<file path="config.mk">
export PLATFORM = asap7
export DESIGN_NAME = mmmul_stream_driver
export DESIGN_NICKNAME = d
export VERILOG_FILES = /design/src/rtl/mmmul_stream_driver.sv
export SDC_FILE = /design/constraint.sdc
export NUM_CORES = 2
export LEC_CHECK = 0
export BUFFER_PORTS_ARGS = -buffer_cell BUFx2_ASAP7_75t_R
export CORE_ASPECT_RATIO = 2
export CORE_MARGIN = 1
export CORE_UTILIZATION = 30
export CORNER = TC
export CTS_CLUSTER_SIZE = 40
export DETAILED_ROUTE_END_ITERATION = 6
export PLACE_DENSITY = 0.61
export SLEW_MARGIN = 15
export SYNTH_ARGS = -nofsm -noshare
export SYNTH_HDL_FRONTEND = slang
export SYNTH_SLANG_ARGS = --single-unit
export TNS_END_PERCENT = 10
</file>
<file path="constraint.sdc">
# times in ps, capacitances in fF
create_clock -name clk -period 11850 [get_ports clk]
set_input_delay 3555 -clock clk [delete_from_list [all_inputs] [get_ports clk]]
set_output_delay 3555 -clock clk [all_outputs]
set_load 1 [all_outputs]
</file>
<file path="src/rtl/mmmul_stream_driver.sv">
// mmmul_stream_driver: initiator-side controller for the mmmul matrix multiplier.
// Collects matrix1 then matrix2 from a float32 valid/ready stream, runs mmmul,
// captures the product and streams it back out row-major with a last flag.
// Optional watchdog on the RUN state: define MMMUL_DRV_TIMEOUT_EN.
module mmmul_stream_driver #(
  parameter int ROWS1          = 4,
  parameter int COLS1          = 4,
  parameter int ROWS2          = 4,
  parameter int COLS2          = 4,
  parameter int TIMEOUT_CYCLES = 4096
) (
  input  logic                     clk,
  input  logic                     rst,
  input  logic                     s_valid,
  output logic                     s_ready,
  input  logic [31:0]              s_data,
  output logic                     m_valid,
  input  logic                     m_ready,
  output logic [31:0]              m_data,
  output logic                     m_last,
  output logic                     mm_enable,
  input  logic                     mm_done,
  output logic [ROWS1*COLS1*32-1:0] mm_matrix1,
  output logic [ROWS2*COLS2*32-1:0] mm_matrix2,
  input  logic [ROWS1*COLS2*32-1:0] mm_result,
  output logic                     busy,
  output logic                     error
);

  localparam int N1   = ROWS1 * COLS1;
  localparam int N2   = ROWS2 * COLS2;
  localparam int NR   = ROWS1 * COLS2;
  localparam int N12  = (N1 > N2) ? N1 : N2;
  localparam int NMAX = (N12 > NR) ? N12 : NR;
  localparam int CW   = $clog2(NMAX) + 1;

  typedef enum logic [2:0] {LOAD_A, LOAD_B, RUN, DRAIN, WAIT_CLR} state_t;

  state_t          state, next_state;
  logic [CW-1:0]   idx;
  logic [NR*32-1:0] result;
  logic            in_hs, out_hs;
  logic            a_last, b_last, r_last;
  logic            timeout_hit;

  generate
    if (COLS1 != ROWS2) begin : g_dim_check
      $error("mmmul_stream_driver: COLS1 (%0d) must equal ROWS2 (%0d)", COLS1, ROWS2);
    end
    if (TIMEOUT_CYCLES < 1) begin : g_timeout_check
      $error("mmmul_stream_driver: TIMEOUT_CYCLES must be at least 1");
    end
  endgenerate

  assign in_hs  = s_valid && s_ready;
  assign out_hs = m_valid && m_ready;
  assign a_last = (idx == CW'(N1 - 1));
  assign b_last = (idx == CW'(N2 - 1));
  assign r_last = (idx == CW'(NR - 1));

`ifdef MMMUL_DRV_TIMEOUT_EN
  localparam int TW = $clog2(TIMEOUT_CYCLES + 1);
  logic [TW-1:0] run_cnt;

  assign timeout_hit = (state == RUN) && !mm_done && (run_cnt == TW'(TIMEOUT_CYCLES - 1));

  // Watchdog: count cycles spent in RUN and latch a sticky error on expiry
  always_ff @(posedge clk or posedge rst) begin
    if (rst) begin
      run_cnt <= '0;
      error   <= 1'b0;
    end else begin
      run_cnt <= (state == RUN) ? run_cnt + TW'(1) : '0;
      if (timeout_hit) error <= 1'b1;
    end
  end
`else
  assign timeout_hit = 1'b0;
  assign error       = 1'b0;
`endif

  // State register
  always_ff @(posedge clk or posedge rst) begin
    if (rst) state <= LOAD_A;
    else     state <= next_state;
  end

  // Next-state: terminal element indices force each phase change
  always_comb begin
    next_state = state;
    case (state)
      LOAD_A:   if (in_hs && a_last) next_state = LOAD_B;
      LOAD_B:   if (in_hs && b_last) next_state = RUN;
      RUN: begin
        if (mm_done)          next_state = DRAIN;
        else if (timeout_hit) next_state = WAIT_CLR;
      end
      DRAIN:    if (out_hs && r_last) next_state = WAIT_CLR;
      WAIT_CLR: if (!mm_done) next_state = LOAD_A;
      default:  next_state = LOAD_A;
    endcase
  end

  // Element counter, matrix buffers and result capture
  always_ff @(posedge clk or posedge rst) begin
    if (rst) begin
      idx        <= '0;
      mm_matrix1 <= '0;
      mm_matrix2 <= '0;
      result     <= '0;
    end else begin
      case (state)
        LOAD_A: if (in_hs) begin
          for (int i = 0; i < N1; i++)
            if (idx == CW'(i)) mm_matrix1[i*32 +: 32] <= s_data;
          idx <= a_last ? '0 : idx + CW'(1);
        end
        LOAD_B: if (in_hs) begin
          for (int i = 0; i < N2; i++)
            if (idx == CW'(i)) mm_matrix2[i*32 +: 32] <= s_data;
          idx <= b_last ? '0 : idx + CW'(1);
        end
        RUN: begin
          idx <= '0;
          if (mm_done) result <= mm_result;
        end
        DRAIN: if (out_hs) idx <= r_last ? '0 : idx + CW'(1);
        default: idx <= '0;
      endcase
    end
  end

  // Outputs decoded from state; result word selected by the element counter
  always_comb begin
    s_ready   = (state == LOAD_A) || (state == LOAD_B);
    mm_enable = (state == RUN);
    m_valid   = (state == DRAIN);
    m_last    = (state == DRAIN) && r_last;
    busy      = !((state == LOAD_A) && (idx == '0));
    m_data    = '0;
    if (state == DRAIN) begin
      for (int i = 0; i < NR; i++)
        if (idx == CW'(i)) m_data = result[i*32 +: 32];
    end
  end

endmodule

</file>
==> impl_results.md <==
* Clock Latency Late Sink at 115 ps
* Post-synth ARST share at 1.000
* CP required at 8295 ps
* Clock root cell: BUFx16f
* Setup TNS Final at 0 ps
* Register area share after synthesis at 0.5622
* WHS at 69.63 ps
* Clock slew at reported path FFs at 29 ps
* Die W at 43.66 um
* Syn Std Cell Area at 1041 um2
* CTS resizes at 0
* Final critical-path share of the clock period at 0.3609
* Fraction of layout cells with a size suffix above 1 at 0.3892
* DRC Markers at 0
* Register bit total from synthesis at 1,544
* Post-synth top area share at 0.5622
* Top FF cell, synth: DFFASRHQNx1
* Hold/Removal Path Class: reg -> reg
* CTS Sinks at 1,544
* Cells after synthesis at 6,922
* Vias at 81,631
* Final min period at 4277 ps
* Setup violators final at 0
* Max Slew Vio Count at 0
* Number of nets in the layout at 10,270
* Crit path largest cell delay at 158 ps
* Crit path cell chain: OR2x6 > OR4x2 > NAND2x1 > AO221x1 > OA211x2 > AOI211x1 > BUFx2
* Htree depth at 3
* Post-DRT Antenna Nets at 0
* Post-DP HPWL at 30,570 um
* Hold buffers post-CTS at 0
* Fin. Hold Viols at 0
* Worst path slowest cell: NAND2x1
* Die ar. at around 3700 um2
* RSZ-0062 raised after global routing: no
* GPL Wtd Cong at 0.6227
* Pin count of the biggest net entering global routing at 122
* Ys Warns at 1
* Crit Path Category: reg -> out
* Overall Power at ~0.00046 W
* Initial core utilization at 0.3011
* Synth area leaders: DFFASRHQNx1 (56%), OA21x2 (16%), NAND2x1 (8.8%), AO21x1 (5.2%), INVx1 (4.4%)
* Crit-path max FO at 33
* Vias in the first global route at about 66,000
* Startpoint types: flop
* Fmax at ~230 MHz
* WL/cell at approximately 3.9 um
* Die Ht at between 80 and 90 um
* TritonCTS clock tree: done
* Number of distinct library cells after synthesis at 34
* Syn avg cell area at roughly 0.15 um2
* Bufs on Longest Clock Path at 3
* Worst EP arrival at 722 ps
* Power per cell area at 365.8 nW/um2
* Crit. End Element: output pin
* P&R area growth vs syn at 21.59%
* IO Count at 1,611
* Core area at 3458 um2
* DR pass1 iterations at 5
* M4 routed WL at ~8000 um
* Setup bufs post-CTS at 0
* Status: complete, no violations
* M2 wire length at about 13,000 um
* Max VDD drop at 178.6 uV
* Antenna diodes at 0
* TritonCTS buffer count at a little under 80
* All-Layer GR Usage at 0.1274
* Worst Clk Skew at 22.93 ps
* M3 wire length at around 19,000 um
* Max cap viols at 0
* Global route overflow at 0
* LEAKAGE at about 1100 nW
* Synth area leader: DFFASRHQNx1
* Max-slew headroom at 0.02428
* Worst Tran Pin Value at 312.2 ps
* Vias/cell at 7.735
* Port Buffers at 1,609
* First-pass GRT wire length at 54,260 um
* Final wirelength at 41,400 um
* Number of fill cells in the layout at 16,425
* Iteration-0 DRC Markers at 2,322
* Rows at approximately 310
-- path summary, 6_finish.rpt --
check	startpoint	to	slack [ps]	cells after the start
max	idx[2]$_DFFE_PP0P_	m_data[26]	7573	7
min	result[80]$_DFFE_PP0P_	result[80]$_DFFE_PP0P_	70	2
max reg2reg	state[0]$_DFFE_PP0P_	result[18]$_DFFE_PP0P_	11083	6
min reg2reg	result[80]$_DFFE_PP0P_	result[80]$_DFFE_PP0P_	70	2
max in group asynchronous	rst	mm_matrix2[16]$_DFFE_PP0P_	7831	6
min in group asynchronous	rst	mm_matrix1[376]$_DFFE_PP0P_	3455	2
-- metal layers --
metal | share of wire | global-route usage | up-vias
M4 | 0.19 | 0.08236 | 627
M3 | 0.45 | 0.2414 | 8113
M2 | 0.32 | 0.2824 | 46655
M5 | 0.031 | 0.02403 | 10
M1 | - | - | 26226
M7 | 0 | 0 | -
M6 | 0.00056 | 0 | 0
-- per-stage QoR --
stage	setup slack, ps	util	cells	area (um2)
after floorplan	3947	-	8465	1109
after detailed placement	7692	0.3525	10405	1219
after global placement	7691	0.3525	10405	1219
after CTS	7567	0.3655	10548	1264
after global routing	7565	0.3661	10554	1266
final	7573	0.3661	10554	1266
-- logic make-up after synthesis --
kind of cell / after synthesis / share of synthesized area
AND/OR/NAND/NOR: 1301 / 0.1100
AO/OA/AOI/OAI: 2460 / 0.2429
buffers and inverters: 1615 / 0.08486
flip-flops: 1544 / 0.5622
other: 2 / 0.00008402
-- worst max-delay path, delay by kind of cell (launching register included) --
family,cells,cell delay (ps)
flip-flops,1,117
AND/OR/NAND/NOR,3,318
AO/OA/AOI/OAI,3,120
buffers and inverters,1,32
-- Yosys cell counts (2+ instances only) --
library cell,n
OA211x2,65
BUFx6f,5
OAI21x1,2
OA222x2,44
BUFx3,30
AND4x1,8
AOI21x1,2
AND3x1,48
OA21x2,1602
AND5x1,2
NAND2x1,1047
INVx1,1038
AND2x2,60
OA22x2,32
AO21x1,614
AOI211x1,31
NOR2x1,3
OR4x1,8
BUFx4f,2
AO221x1,65
OR5x1,2
OR2x2,105
BUFx2,540
DFFASRHQNx1,1544
AO32x1,2
OR3x1,13
-- cell usage in the layout (no fill, tap or decap), drive strengths merged --
cell          n
OA222        44
CKINVDC       7
OR4           9
AND4          8
DFFASRHQN  1544
AO221        65
INV        1059
OR2         106
AND3         48
AO32          2
TIELO         1
OR3          13
NAND2      1048
AOI211       31
OR5           2
BUF        1867
OAI21         2
AO21        614
OA22         32
AND5          2
AND2         60
NOR3          1
OA21       1602
OA211        65
NAND3         1
AOI21         2
OAI22         1
NOR2          3
TIEHI      1544
-- sequential cells by signal (all words and copies together) (netlist names) --
| register | flops |
|---|---|
| mm_matrix2 | 512 |
| mm_matrix1 | 512 |
| state | 3 |
| result | 512 |
| idx | 5 |
-- final cells by class --
type	instances	area, um2	area share
timing repair buffer	1752	132.6	0.1048
clock buffer	115	40.27	0.03181
tap	771	22.48	0.01776
sequential	1544	585.3	0.4624
inverter	1038	45.45	0.03590
tie	1545	67.58	0.05339
clock inverter	28	4.782	0.003778
multi-input combinational	3761	367.4	0.2902
-- power breakdown --
part / switching [W] / total (W) / internal, W
clock: 0.0000582 / 0.000136 / 0.0000775
sequential: 0.0000142 / 0.000178 / 0.000163
combinational: 0.0000755 / 0.000149 / 0.0000732
Power figures use the tool's default switching activity.
